## src/rtl/sparsity_if.sv

```systemverilog
// sparsity_if: job control, dense input, compacted nonzero output and flag RAM write port of the sparsity encoder.
interface sparsity_if #(
    parameter int DATA_WIDTH = 8,
    parameter int FLAG_WIDTH = 16,
    parameter int ADDR_WIDTH = 4,
    parameter int GRP_WIDTH  = 8
);
    logic                          start;
    logic [GRP_WIDTH-1:0]          num_groups;
    logic                          in_valid;
    logic [DATA_WIDTH-1:0]         in_data;
    logic                          in_ready;
    logic                          nz_valid;
    logic [DATA_WIDTH-1:0]         nz_data;
    logic                          nz_ready;
    logic                          wr_req;
    logic [FLAG_WIDTH-1:0]         wr_data;
    logic [ADDR_WIDTH-1:0]         wr_addr;
    logic [$clog2(FLAG_WIDTH):0]   wr_nz_cnt;
    logic                          busy;
    logic                          done;

    modport master (
        output start, num_groups, in_valid, in_data, nz_ready,
        input  in_ready, nz_valid, nz_data, wr_req, wr_data, wr_addr, wr_nz_cnt, busy, done
    );

    modport slave (
        input  start, num_groups, in_valid, in_data, nz_ready,
        output in_ready, nz_valid, nz_data, wr_req, wr_data, wr_addr, wr_nz_cnt, busy, done
    );
endinterface

```

## src/rtl/sparsity_encoder.sv

```systemverilog
// sparsity_encoder: packs a dense stream into per-group sparsity flag words (bit k = element k nonzero)
// written to the flag RAM, and forwards the nonzero elements in arrival order.
module sparsity_encoder #(
    parameter int DATA_WIDTH = 8,
    parameter int FLAG_WIDTH = 16,
    parameter int ADDR_WIDTH = 4,
    parameter int GRP_WIDTH  = 8
) (
    input logic       clk,
    input logic       reset,
    sparsity_if.slave bus
);
    localparam int CW = $clog2(FLAG_WIDTH);
    localparam int PW = CW + 1;

    typedef enum logic [1:0] {IDLE, RUN, FLUSH, DONE} state_t;

    state_t                state, state_nx;
    logic [FLAG_WIDTH-1:0] acc, word;
    logic [CW-1:0]         elem;
    logic [GRP_WIDTH-1:0]  grp, last_grp;
    logic [ADDR_WIDTH-1:0] addr;
    logic [PW-1:0]         pop;
    logic                  accept, elem_last, grp_last;

    assign bus.in_ready = (state == RUN) && (!bus.nz_valid || bus.nz_ready);
    assign bus.busy     = state != IDLE;
    assign bus.done     = state == DONE;
    assign accept       = bus.in_valid && bus.in_ready;
    assign elem_last    = elem == CW'(FLAG_WIDTH - 1);
    assign grp_last     = grp == last_grp;
    // word includes the element being accepted so a completed group is written without an extra cycle
    assign word         = acc | (FLAG_WIDTH'(|bus.in_data) << elem);

    always_comb begin
        pop = '0;
        for (int i = 0; i < FLAG_WIDTH; i++) pop = pop + PW'(word[i]);
    end

    always_comb begin
        state_nx = state;
        case (state)
            IDLE:    state_nx = !bus.start ? IDLE : (bus.num_groups != '0 ? RUN : DONE);
            RUN:     state_nx = accept && elem_last && grp_last ? FLUSH : RUN;
            FLUSH:   state_nx = !bus.nz_valid && !bus.wr_req ? DONE : FLUSH;
            default: state_nx = IDLE;
        endcase
    end

    always_ff @(posedge clk or negedge reset) begin
        if (!reset) state <= IDLE;
        else        state <= state_nx;
    end

    always_ff @(posedge clk or negedge reset) begin
        if (!reset) begin
            acc           <= '0;
            elem          <= '0;
            grp           <= '0;
            last_grp      <= '0;
            addr          <= '0;
            bus.nz_valid  <= 1'b0;
            bus.nz_data   <= '0;
            bus.wr_req    <= 1'b0;
            bus.wr_data   <= '0;
            bus.wr_addr   <= '0;
            bus.wr_nz_cnt <= '0;
        end else begin
            bus.wr_req <= 1'b0;
            if (state == IDLE && bus.start) begin
                acc      <= '0;
                elem     <= '0;
                grp      <= '0;
                addr     <= '0;
                last_grp <= bus.num_groups - 1'b1;
            end
            if (accept) begin
                acc  <= elem_last ? '0 : word;
                elem <= elem_last ? '0 : elem + 1'b1;
            end
            if (accept && elem_last) begin
                bus.wr_req    <= 1'b1;
                bus.wr_data   <= word;
                bus.wr_nz_cnt <= pop;
                bus.wr_addr   <= addr;
                addr          <= addr + 1'b1;
                grp           <= grp + 1'b1;
            end
            // in_ready guarantees a held element is never overwritten before it is popped
            if (accept && |bus.in_data) begin
                bus.nz_valid <= 1'b1;
                bus.nz_data  <= bus.in_data;
            end else if (bus.nz_ready) begin
                bus.nz_valid <= 1'b0;
            end
        end
    end
endmodule

```

## src/flat_wrapper.sv

```systemverilog
// flat-port wrapper written by rule: the top's interface ports become plain ports
module sparsity_encoder_flat 
#(
    parameter int DATA_WIDTH = 8,
    parameter int FLAG_WIDTH = 16,
    parameter int ADDR_WIDTH = 4,
    parameter int GRP_WIDTH  = 8
)
  (clk, reset, bus_start, bus_num_groups, bus_in_valid, bus_in_data, bus_nz_ready, bus_in_ready, bus_nz_valid, bus_nz_data, bus_wr_req, bus_wr_data, bus_wr_addr, bus_wr_nz_cnt, bus_busy, bus_done);
  sparsity_if #(.DATA_WIDTH(DATA_WIDTH), .FLAG_WIDTH(FLAG_WIDTH), .ADDR_WIDTH(ADDR_WIDTH), .GRP_WIDTH(GRP_WIDTH)) bus_i ();
  input logic clk;
  input logic reset;
  input wire logic [$bits(bus_i.start)-1:0] bus_start;
  input wire logic [$bits(bus_i.num_groups)-1:0] bus_num_groups;
  input wire logic [$bits(bus_i.in_valid)-1:0] bus_in_valid;
  input wire logic [$bits(bus_i.in_data)-1:0] bus_in_data;
  input wire logic [$bits(bus_i.nz_ready)-1:0] bus_nz_ready;
  output wire logic [$bits(bus_i.in_ready)-1:0] bus_in_ready;
  output wire logic [$bits(bus_i.nz_valid)-1:0] bus_nz_valid;
  output wire logic [$bits(bus_i.nz_data)-1:0] bus_nz_data;
  output wire logic [$bits(bus_i.wr_req)-1:0] bus_wr_req;
  output wire logic [$bits(bus_i.wr_data)-1:0] bus_wr_data;
  output wire logic [$bits(bus_i.wr_addr)-1:0] bus_wr_addr;
  output wire logic [$bits(bus_i.wr_nz_cnt)-1:0] bus_wr_nz_cnt;
  output wire logic [$bits(bus_i.busy)-1:0] bus_busy;
  output wire logic [$bits(bus_i.done)-1:0] bus_done;
  assign bus_i.start = bus_start;
  assign bus_i.num_groups = bus_num_groups;
  assign bus_i.in_valid = bus_in_valid;
  assign bus_i.in_data = bus_in_data;
  assign bus_i.nz_ready = bus_nz_ready;
  assign bus_in_ready = bus_i.in_ready;
  assign bus_nz_valid = bus_i.nz_valid;
  assign bus_nz_data = bus_i.nz_data;
  assign bus_wr_req = bus_i.wr_req;
  assign bus_wr_data = bus_i.wr_data;
  assign bus_wr_addr = bus_i.wr_addr;
  assign bus_wr_nz_cnt = bus_i.wr_nz_cnt;
  assign bus_busy = bus_i.busy;
  assign bus_done = bus_i.done;
  sparsity_encoder #(.DATA_WIDTH(DATA_WIDTH), .FLAG_WIDTH(FLAG_WIDTH), .ADDR_WIDTH(ADDR_WIDTH), .GRP_WIDTH(GRP_WIDTH)) u_core (.clk(clk), .reset(reset), .bus(bus_i));
endmodule
```

## config.mk

```make
export PLATFORM = asap7
export DESIGN_NAME = sparsity_encoder_flat
export DESIGN_NICKNAME = d
export VERILOG_FILES = /design/src/rtl/sparsity_if.sv /design/src/rtl/sparsity_encoder.sv /design/src/flat_wrapper.sv
export SDC_FILE = /design/constraint.sdc
export NUM_CORES = 1
export LEC_CHECK = 0
export BUFFER_PORTS_ARGS = -buffer_cell BUFx2_ASAP7_75t_R
export CAP_MARGIN = 10
export CORE_MARGIN = 3
export CORE_UTILIZATION = 25
export CORNER = BC
export DETAILED_ROUTE_END_ITERATION = 10
export GPL_ROUTABILITY_DRIVEN = 0
export SYNTH_ARGS = -nofsm -noshare
export SYNTH_HDL_FRONTEND = slang
export SYNTH_SLANG_ARGS = --single-unit
```

## constraint.sdc

```tcl
# times in ps, capacitances in fF
create_clock -name clk -period 710 [get_ports clk]
set_input_delay 106.5 -clock clk [delete_from_list [all_inputs] [get_ports clk]]
set_output_delay 106.5 -clock clk [all_outputs]
set_load 5 [all_outputs]
```

==> flow_summary.yaml, run 1 <==
synthesis:
  ys_seq_elements: 77
  yosys.cell_types.count: 29
  yosysWarningCount: 1
  avgSynthCellArea_um2: 0.143
  ys_seq_area_frac: 0.480
  synthCells: 424
  synth_area_um2: 60.8
  post-synth-top-area-cell: "DFFASRHQNx1"
  netlist_top_cells_area: "DFFASRHQNx1, OA21x2, INVx1"
  async_flop_share: 1.00
  synth-main-ff-cell: "DFFASRHQNx1"
  yosys.area.top_type_share: 0.480
pwr:
  internal_power_uw: 355
  seqPwrFrac: 0.331
  power_density_nw_per_um2: 8820
  ir_drop_uv: 2190
  leakagePower_nw: 37.2
  pwr-share-clk: 0.164
  combPwrFrac: 0.505
  p_sw_frac: 0.441
  power.switching_uw: 280
routing:
  via_per_inst: 6.13
  detail-route-antenna-nets: 0
  routed_wl_um: 1280
  drt_first_pass_iters: 4
  drc: 0
  vias: 4110
  first_iter_violations: 82
  wl_m3_um: 572
  post_drt_wl_per_cell_um: 1.91
  wl_m2_um: 519
  m4_length_um: 112
critical_path:
  worstPathArrival_ps: 593
  r2r-start: "u_core.elem[2]$_DFFE_PN0P_"
  cp-start-kind: "input port"
  crit_path_top_delay_cell: "FAx1"
  cp-end-kind: "flip-flop"
  crit_end: "u_core.bus.wr_nz_cnt[2]$_DFFE_PN0P_"
  critical_path_class: "in -> reg"
  crit_fanout: 6
  worstRegToRegCells: 17
  cp.required_ps: 743
  r2r_slack_ps: 177
  worst-path-stages: 18
  critPathLaunch: "bus_in_data[7]"
  worstReg2RegEnd: "u_core.bus.wr_nz_cnt[2]$_DFFE_PN0P_"
  max_stage_delay_ps: 72
  path_common_cell: "FAx1"
  cp_num_buf_inv: 5
  worstPathCellList: "BUFx2 > OR4x1 > NOR2x1 > OA21x2 > INVx1 > FAx1 > XNOR2x2 > FAx1 > INVx1 > FAx1 > INVx1 > FAx1 > INVx1 > FAx1 > FAx1 > XNOR2x2 > XNOR2x2 > OA21x2"
  path_delay_family: "adder cells"
status:
  status: "finished clean"
cells_and_area:
  fill_cells: 1161
  antennaDiodeCount: 0
  fin_area_um2: 72.0
  nNetsFinal: 586
  area_growth_pct: 18.6
  finalNonFillerCells: 671
  drive_above_1_share: 0.283
clock_tree:
  cts_sinks: 77
  cts_resized: 0
  clockBufferDepth: 2
  cts_root_buffer: "BUFx4"
  cts_hold_buffers: 0
  cts_tree: "done"
  cts_setup_buffers: 0
  htreeDepth: 3
  clock_latency_ps: 49
  cts_buffers: 9
  clk_pin_slew_ps: 17
floorplan:
  die_h_um: 21.6
  floorplan.core_area_um2: 235
  die_area_um2: 466
  start_util: 0.258
  boundaryPins: 59
  dieWidth_um: 21.6
  core.rowCount: 56
sta:
  rsz0062_at_grt: "no"
  slew_viol_final: 0
  skew_ps: 3.63
  setup_viol: 0
  slew_headroom: 0.521
  fmax_mhz: 1790
  fin_crit_ps: 560
  finalCritPeriodShare: 0.789
  worst_hold_slack_ps: 38.3
  finalHoldViolations: 0
  fin_tns_setup_ps: 0
  worst_pin_slew_ps: 153
min_path:
  hp-class: "reg -> reg"
  whs_path_depth: 1
place:
  post_dp_cell_area_um2: 70.5
  place_hpwl_um: 1020
  place_inst: 656
  io_buffers: 58
grt:
  grt_start_max_net_pins: 47
  gr-total-overflow: 0
  grt_use_total: 0.0337
  grt_pass1_vias: 3767
  grt_pass1_wl_um: 1980
run:
  cap_viol_max_count: 0
## cell type report
type                    count  area [um^2]  area share
repair buffers             60         4.40      0.0611
tie cells                  77         3.37      0.0468
multi-input cells         259         27.1       0.377
clock buffers              10         1.15      0.0160
flip-flops and latches     77         29.2       0.405
inverters                  71         3.11      0.0431
well taps                 112         3.27      0.0453
clock inverters             5        0.423     0.00587
## through the flow
stage | worst slack (ps) | total power, mW | util
global placement | 105 | 0.537 | 0.300
finish | 150 | 0.635 | 0.306
floorplan | 138 | 0.495 | -
detailed placement | 100 | 0.538 | 0.300
global route | 130 | 0.662 | 0.306
CTS | 150 | 0.641 | 0.306
## synth_stat cells (2+ instances only)
cell,count
OA211x2,4
BUFx2,12
NOR2x1,34
OR4x1,8
DFFASRHQNx1,77
OAI22x1,3
XNOR2x2,7
BUFx3,3
OA21x2,45
FAx1,10
AND4x1,4
NAND2x1,31
AND2x2,8
OAI21x1,26
OR2x2,11
INVx1,71
AO21x1,22
XOR2x2,6
AOI21x1,8
OR3x1,13
AND3x1,12
OR5x1,2
## metal layers
metal / track usage / up-vias / part of all wire
M2: 0.0740 / 2364 / 0.40
M4: 0.0126 / 43 / 0.087
M7: 0 / - / 0
M5: 0.0186 / 0 / 0.062
M3: 0.0610 / 172 / 0.45
M6: 0 / 0 / 0
M1: - / 1531 / -
## cells by family after synthesis
logic type	count (synthesis)	share of synthesized area
xor gates and xnor gates	13	0.0343
buffers and inverters	87	0.0722
adders and majority gates	11	0.0358
other	1	0.000720
DFF	77	0.480
AOI/OAI and AO/OA	112	0.196
and+or+nand+nor	123	0.181
## power groups by stage
| stage | clock, mW | combinational [mW] | sequential [mW] |
|---|---|---|---|
| 6_report | 0.104 | 0.321 | 0.210 |
| 5_1_grt | 0.111 | 0.338 | 0.213 |
| 4_1_cts | 0.106 | 0.324 | 0.211 |
| 3_5_place_dp | 0 | 0.323 | 0.214 |
| 3_3_place_gp | 0 | 0.323 | 0.214 |
| 2_1_floorplan | 0 | 0.288 | 0.207 |
## cell usage in the layout, fill, tap and decap left out, types with 2 or more instances in the layout
| cell | synthesis | routed |
|---|---|---|
| AND2x2 | 8 | 8 |
| AND3x1 | 12 | 12 |
| AND4x1 | 4 | 4 |
| AO21x1 | 22 | 22 |
| AOI21x1 | 8 | 8 |
| BUFx2 | 12 | 58 |
| BUFx3 | 3 | 2 |
| BUFx4 | 0 | 9 |
| DFFASRHQNx1 | 77 | 77 |
| FAx1 | 10 | 10 |
| INVx1 | 71 | 71 |
| INVx3 | 0 | 3 |
| INVx5 | 0 | 2 |
| NAND2x1 | 31 | 31 |
| NOR2x1 | 34 | 34 |
| OA211x2 | 4 | 4 |
| OA21x2 | 45 | 45 |
| OAI21x1 | 26 | 26 |
| OAI22x1 | 3 | 3 |
| OR2x2 | 11 | 11 |
| OR3x1 | 13 | 13 |
| OR4x1 | 8 | 8 |
| OR5x1 | 2 | 2 |
| TIEHIx1 | 1 | 77 |
| XNOR2x2 | 7 | 7 |
| XOR2x2 | 6 | 6 |
## state kept, by name, summed over array words and instances (netlist names)
register              cells
u_core.bus.nz_valid       1
u_core.bus.wr_data       16
u_core.bus.wr_nz_cnt      5
u_core.bus.wr_req         1
u_core.elem               4
u_core.grp                8
u_core.addr               4
u_core.state              2
u_core.last_grp           8
u_core.acc               16
u_core.bus.wr_addr        4
u_core.bus.nz_data        8
## worst min path at each step
stage                                             start                             endpoint
finish              u_core.bus.wr_nz_cnt[4]$_DFFE_PN0P_  u_core.bus.wr_nz_cnt[4]$_DFFE_PN0P_
global route        u_core.bus.wr_nz_cnt[4]$_DFFE_PN0P_  u_core.bus.wr_nz_cnt[4]$_DFFE_PN0P_
CTS                 u_core.bus.wr_nz_cnt[4]$_DFFE_PN0P_  u_core.bus.wr_nz_cnt[4]$_DFFE_PN0P_
detailed placement  u_core.bus.wr_nz_cnt[4]$_DFFE_PN0P_  u_core.bus.wr_nz_cnt[4]$_DFFE_PN0P_
global placement    u_core.bus.wr_nz_cnt[4]$_DFFE_PN0P_  u_core.bus.wr_nz_cnt[4]$_DFFE_PN0P_
floorplan           u_core.bus.wr_nz_cnt[4]$_DFFE_PN0P_  u_core.bus.wr_nz_cnt[4]$_DFFE_PN0P_
No activity file was read; power rests on OpenSTA's default activity.
==> run 2, diff against run 1 <==
Clock period 710 ps to 550 ps, I/O delays scaled along.
==> run 2 against run 1 <==
Die area unchanged. Critical path depth decreased by 3. Highest routed layer unchanged. Worst setup slack got worse by 110 ps.
==> flow_summary.yaml, run 2 (same netlist as run 1, synthesis figures left out) <==
status:
  status: "finished clean"
pwr:
  power.switching_uw: 367
  ir_drop_uv: 3590
  combPwrFrac: 0.516
  internal_power_uw: 470
  leakagePower_nw: 37.6
  p_sw_frac: 0.439
  power_density_nw_per_um2: 11600
  seqPwrFrac: 0.321
  pwr-share-clk: 0.163
critical_path:
  critical_path_class: "reg -> reg"
  crit_fanout: 6
  cp-end-kind: "flip-flop"
  cp-start-kind: "flip-flop"
  worstPathArrival_ps: 545
  cp.required_ps: 584
sta:
  finalHoldViolations: 0
  rsz0062_at_grt: "no"
  slew_headroom: 0.587
  worst_hold_slack_ps: 38.6
  fin_crit_ps: 511
  slew_viol_final: 0
  skew_ps: 3.99
  finalCritPeriodShare: 0.930
  worst_pin_slew_ps: 132
  fmax_mhz: 1960
  setup_viol: 0
cells_and_area:
  drive_above_1_share: 0.289
  reg_top3: "u_core.acc: 16 flops, u_core.bus.wr_data: 16 flops"
  multi_input_area_um2: 27.1
  layout_common_cells: "DFFASRHQNx1, TIEHIx1, INVx1"
  fill_cells: 1117
  antennaDiodeCount: 0
  nNetsFinal: 590
  area_growth_pct: 19.2
  register_area_um2: 29.2
  fin_area_um2: 72.4
routing:
  drt_first_pass_iters: 4
  m4_length_um: 115
  wl_m3_um: 571
  first_iter_violations: 77
  vias: 3997
  post_drt_wl_per_cell_um: 1.89
  via_per_inst: 5.91
  routed_wl_um: 1280
  drc: 0
  wl_m2_um: 538
  detail-route-antenna-nets: 0
floorplan:
  boundaryPins: 59
  core.rowCount: 56
  floorplan.core_area_um2: 235
  start_util: 0.258
  die_h_um: 21.6
  dieWidth_um: 21.6
  die_area_um2: 466
clock_tree:
  cts_tree: "done"
  cts_resized: 0
  cts_root_buffer: "BUFx4"
  cts_sinks: 77
  cts_buffers: 9
  clk_pin_slew_ps: 19
  cts_setup_buffers: 0
  clockBufferDepth: 2
  cts_hold_buffers: 0
  clock_latency_ps: 48
  htreeDepth: 3
place:
  io_buffers: 58
  post_dp_cell_area_um2: 70.8
  place_hpwl_um: 999
grt:
  grt_start_max_net_pins: 55
  grt_pass1_wl_um: 2010
  gr-total-overflow: 0
  grt_use_total: 0.0336
  grt_pass1_vias: 3676
run:
  cap_viol_max_count: 0
min_path:
  hp-class: "reg -> reg"
==> run 2: cell types whose count changed in the layout (fill, tap and decap cells not counted), sizes merged <==
cell,change
INV,-1
BUF,+6
==> run 2: layer usage <==
| metal | part of all wire | vias up | global-route usage |
|---|---|---|---|
| M1 | - | 1541 | - |
| M2 | 0.42 | 2232 | 0.0773 |
| M3 | 0.45 | 185 | 0.0619 |
| M4 | 0.090 | 39 | 0.0122 |
| M5 | 0.041 | 0 | 0.0130 |
| M6 | 0 | 0 | 0 |
| M7 | 0 | - | 0 |
==> run 2: power groups by stage <==
stage | Clock [mW] | Sequential (mW) | Combinational, mW
5_1_grt | 0.145 | 0.272 | 0.455
3_5_place_dp | 0 | 0.274 | 0.435
2_1_floorplan | 0 | 0.268 | 0.372
6_report | 0.136 | 0.269 | 0.432
4_1_cts | 0.138 | 0.270 | 0.436
3_3_place_gp | 0 | 0.274 | 0.434
==> run 2: metrics by stage <==
step	setup slack, ps	std cells	power (mW)	utilization	setup TNS, ps
2_1_floorplan	1.54	500	0.639	-	0
3_3_place_gp	6.22	660	0.709	0.301	0
3_5_place_dp	-0.697	660	0.710	0.301	-0.697
4_1_cts	40.0	676	0.844	0.308	0
5_1_grt	19.8	676	0.872	0.308	0
6_report	38.7	676	0.838	0.308	0
==> run 2: layout make-up <==
class	count	area share
flip-flops and latches	77	0.403
clock inverters	4	0.00543
multi-input cells	259	0.375
inverters	71	0.0429
well taps	112	0.0451
tie cells	77	0.0465
repair buffers	64	0.0656
clock buffers	12	0.0171
==> run 2: worst paths after layout <==
check                                               startpoint                                   to  slack [ps]  cells past startpoint
max reg2reg                         u_core.elem[1]$_DFFE_PN0P_  u_core.bus.wr_nz_cnt[2]$_DFFE_PN0P_          39                     15
min reg2reg                u_core.bus.wr_nz_cnt[3]$_DFFE_PN0P_  u_core.bus.wr_nz_cnt[3]$_DFFE_PN0P_          39                      1
min                        u_core.bus.wr_nz_cnt[3]$_DFFE_PN0P_  u_core.bus.wr_nz_cnt[3]$_DFFE_PN0P_          39                      1
max in group asynchronous                                reset   u_core.bus.wr_data[11]$_DFFE_PN0P_         406                      2
min in group asynchronous                                reset    u_core.bus.wr_addr[2]$_DFFE_PN0P_          42                      1
max                                 u_core.elem[1]$_DFFE_PN0P_  u_core.bus.wr_nz_cnt[2]$_DFFE_PN0P_          39                     15
==> run 2: critical path, cell delays in order, from the launching register on <==
cell	delay, ps
DFFASRHQNx1	58
INVx1	18
OR4x1	30
OA21x2	22
INVx1	15
FAx1	49
BUFx3	24
OR4x1	33
AND2x2	23
FAx1	50
INVx1	15
FAx1	57
FAx1	35
XNOR2x2	32
XNOR2x2	20
OA21x2	14
==> run 3, diff against run 2 <==
Settings changed: ABC_AREA from default to 1, MAX_ROUTING_LAYER from default to M5, SLEW_MARGIN from default to 0.
==> run 3 against run 2 <==
Synthesized cell count increased by 12%. Die area increased by 2.9%. Cell count increased by 7.7%. Register-to-register slack improved by 41 ps. Synthesized area increased by 4.1%. Maximum frequency increased by 4.5%. Sequential share of layout area decreased by 1.4 points. Clock power increased by 10%. Hold slack improved by 1.0 ps. Final area increased by 3.6%. Critical path type is now in -> reg. Highest routed layer unchanged.
==> flow_summary.yaml, run 3 <==
critical_path:
  r2r-start: "u_core.elem[0]$_DFFE_PN0P_"
  worstRegToRegCells: 19
  cp-start-kind: "input port"
  r2r_slack_ps: 79
  path_common_cell: "FAx1"
  worstReg2RegEnd: "u_core.bus.wr_nz_cnt[2]$_DFFE_PN0P_"
  cp-end-kind: "flip-flop"
  cp.required_ps: 584
  path_delay_family: "adder cells"
  cp_num_buf_inv: 6
  crit_fanout: 4
  max_stage_delay_ps: 46
  critical_path_class: "in -> reg"
  crit_path_top_delay_cell: "FAx1"
  worstPathCellList: "BUFx2 > NOR2x1 > NAND2x2 > NOR2x1 > INVx1 > AND3x1 > AND2x2 > AO21x1 > FAx1 > XOR2x2 > FAx1 > INVx1 > FAx1 > INVx1 > FAx1 > INVx1 > FAx1 > FAx1 > BUFx3 > NOR2x1 > OAI21x1 > NAND2x1"
  worstPathArrival_ps: 524
routing:
  top_layer: "M5"
  via_per_inst: 5.75
  routed_wl_um: 1360
  vias: 4187
  first_iter_violations: 68
  detail-route-antenna-nets: 0
  drc: 0
  wl_m2_um: 585
  m4_length_um: 140
  post_drt_wl_per_cell_um: 1.87
  drt_first_pass_iters: 4
  wl_m3_um: 587
min_path:
  whs_path_depth: 1
  hp-class: "reg -> reg"
  hold_start: "u_core.bus.wr_addr[0]$_DFFE_PN0P_"
  whs_endpoint: "u_core.bus.wr_addr[0]$_DFFE_PN0P_"
grt:
  grt_pass1_vias: 3777
  grt_start_max_net_pins: 57
  gr-total-overflow: 0
  grt_use_total: 0.0453
  grt_pass1_wl_um: 2100
cells_and_area:
  antennaDiodeCount: 0
  area_growth_pct: 18.7
  drive_above_1_share: 0.221
  layout_commonest_cell: "INVx1"
  fin_area_um2: 75.1
  nNetsFinal: 638
  reg_top3: "u_core.acc: 16 flops, u_core.bus.wr_data: 16 flops"
  layout_common_cells: "INVx1, AO21x1, DFFASRHQNx1, TIEHIx1, BUFx2"
clock_tree:
  cts_hold_buffers: 0
  htreeDepth: 3
  clockBufferDepth: 2
  clock_latency_ps: 49
  clk_pin_slew_ps: 19
  cts_root_buffer: "BUFx4"
  cts_sinks: 77
  cts_tree: "done"
  cts_setup_buffers: 0
  cts_buffers: 9
  cts_resized: 0
sta:
  finalCritPeriodShare: 0.890
  setup_viol: 0
  worst_pin_slew_ps: 202
  slew_viol_final: 0
  fmax_mhz: 2040
  finalHoldViolations: 0
  rsz0062_at_grt: "no"
  fin_crit_ps: 489
  slew_headroom: 0.368
  skew_ps: 3.21
  fin_tns_setup_ps: 0
  worst_hold_slack_ps: 39.6
synthesis:
  synth_area_um2: 63.2
  yosys.cell_types.count: 33
  synthCells: 473
  yosys-top-cells-count: "INVx1, AO21x1, DFFASRHQNx1"
  netlist_top_cells_area: "DFFASRHQNx1, AO21x1, NOR2x1"
  avgSynthCellArea_um2: 0.134
  post-synth-top-area-cell: "DFFASRHQNx1"
  yosysWarningCount: 1
  yosysMostFrequentCell: "INVx1"
  yosys.area.top_type_share: 0.462
  async_flop_share: 1.00
  synth-main-ff-cell: "DFFASRHQNx1"
  ys_seq_elements: 77
  ys_seq_area_frac: 0.462
pwr:
  power_density_nw_per_um2: 12300
  combPwrFrac: 0.527
  seqPwrFrac: 0.310
  power.switching_uw: 413
  p_sw_frac: 0.448
  ir_drop_uv: 3150
  leakagePower_nw: 37.3
  pwr-share-clk: 0.163
  internal_power_uw: 509
run:
  cap_viol_max_count: 0
place:
  post_dp_cell_area_um2: 73.2
  place_hpwl_um: 1060
  io_buffers: 58
floorplan:
  start_util: 0.254
  die_h_um: 21.9
  floorplan.core_area_um2: 249
  boundaryPins: 59
  die_area_um2: 480
  dieWidth_um: 21.9
  core.rowCount: 58
status:
  status: "finished clean"
-- run 3: changes by cell type in the layout (fill, tap and decap cells not counted), sizes merged, moves of 9 or more --
| cell | previous run | this run |
|---|---|---|
| AND2 | 8 | 26 |
| AO21 | 23 | 77 |
| AO32 | 1 | 10 |
| INV | 75 | 113 |
| NAND2 | 31 | 16 |
| NOR2 | 34 | 62 |
| OA21 | 45 | 6 |
| OAI21 | 26 | 11 |
| OR2 | 11 | 0 |
| OR3 | 13 | 1 |
-- run 3: worst max path at each step --
stage	start	endpoint	depth (start not counted)	slack, ps
floorplan	bus_in_data[2]	u_core.bus.wr_nz_cnt[2]$_DFFE_PN0P_	21	29
global placement	bus_in_data[2]	u_core.bus.wr_nz_cnt[2]$_DFFE_PN0P_	22	12
detailed placement	bus_in_data[2]	u_core.bus.wr_nz_cnt[2]$_DFFE_PN0P_	22	10
CTS	bus_in_data[2]	u_core.bus.wr_nz_cnt[2]$_DFFE_PN0P_	22	59
global route	bus_in_data[2]	u_core.bus.wr_nz_cnt[2]$_DFFE_PN0P_	21	40
finish	bus_in_data[2]	u_core.bus.wr_nz_cnt[2]$_DFFE_PN0P_	22	61
-- run 3: cells by family after synthesis --
group | synth area share
xor+xnor | 0.0254
flops | 0.462
compound gates | 0.192
simple gates | 0.187
fa+ha+maj | 0.0344
buf+inv | 0.0989
other cells | 0.000692
-- run 3: final cells by class --
| class | instances | area (um^2) |
|---|---|---|
| clock buffers | 12 | 1.46 |
| tie cells | 77 | 3.37 |
| multi-input cells | 269 | 27.8 |
| repair buffers | 64 | 4.75 |
| clock inverters | 4 | 0.350 |
| inverters | 109 | 4.80 |
| flip-flops and latches | 77 | 29.2 |
| fillers | 1219 | 174 |
| well taps | 116 | 3.38 |
-- run 3: through the flow --
stage / power, mW / std cells / setup WS (ps) / util
after global placement: 0.785 / 712 / 12.5 / 0.295
after CTS: 0.937 / 728 / 59.3 / 0.302
after detailed placement: 0.786 / 712 / 9.58 / 0.295
after global routing: 0.966 / 728 / 39.6 / 0.302
after floorplan: 0.688 / 549 / 28.6 / -
final: 0.922 / 728 / 60.6 / 0.302
-- run 3: metal layers --
metal  global-route usage  vias up
M7                      -        -
M6                      -        0
M5                 0.0121        0
M4                 0.0189       39
M3                 0.0592      174
M2                 0.0816     2330
M1                      -     1644
-- run 3: power by group through the flow --
stage | Sequential, mW | Combinational (mW) | Clock (mW)
after global placement | 0.292 | 0.493 | 0
after global routing | 0.290 | 0.516 | 0.161
after floorplan | 0.282 | 0.405 | 0
after detailed placement | 0.292 | 0.494 | 0
final | 0.286 | 0.486 | 0.150
after CTS | 0.287 | 0.496 | 0.155
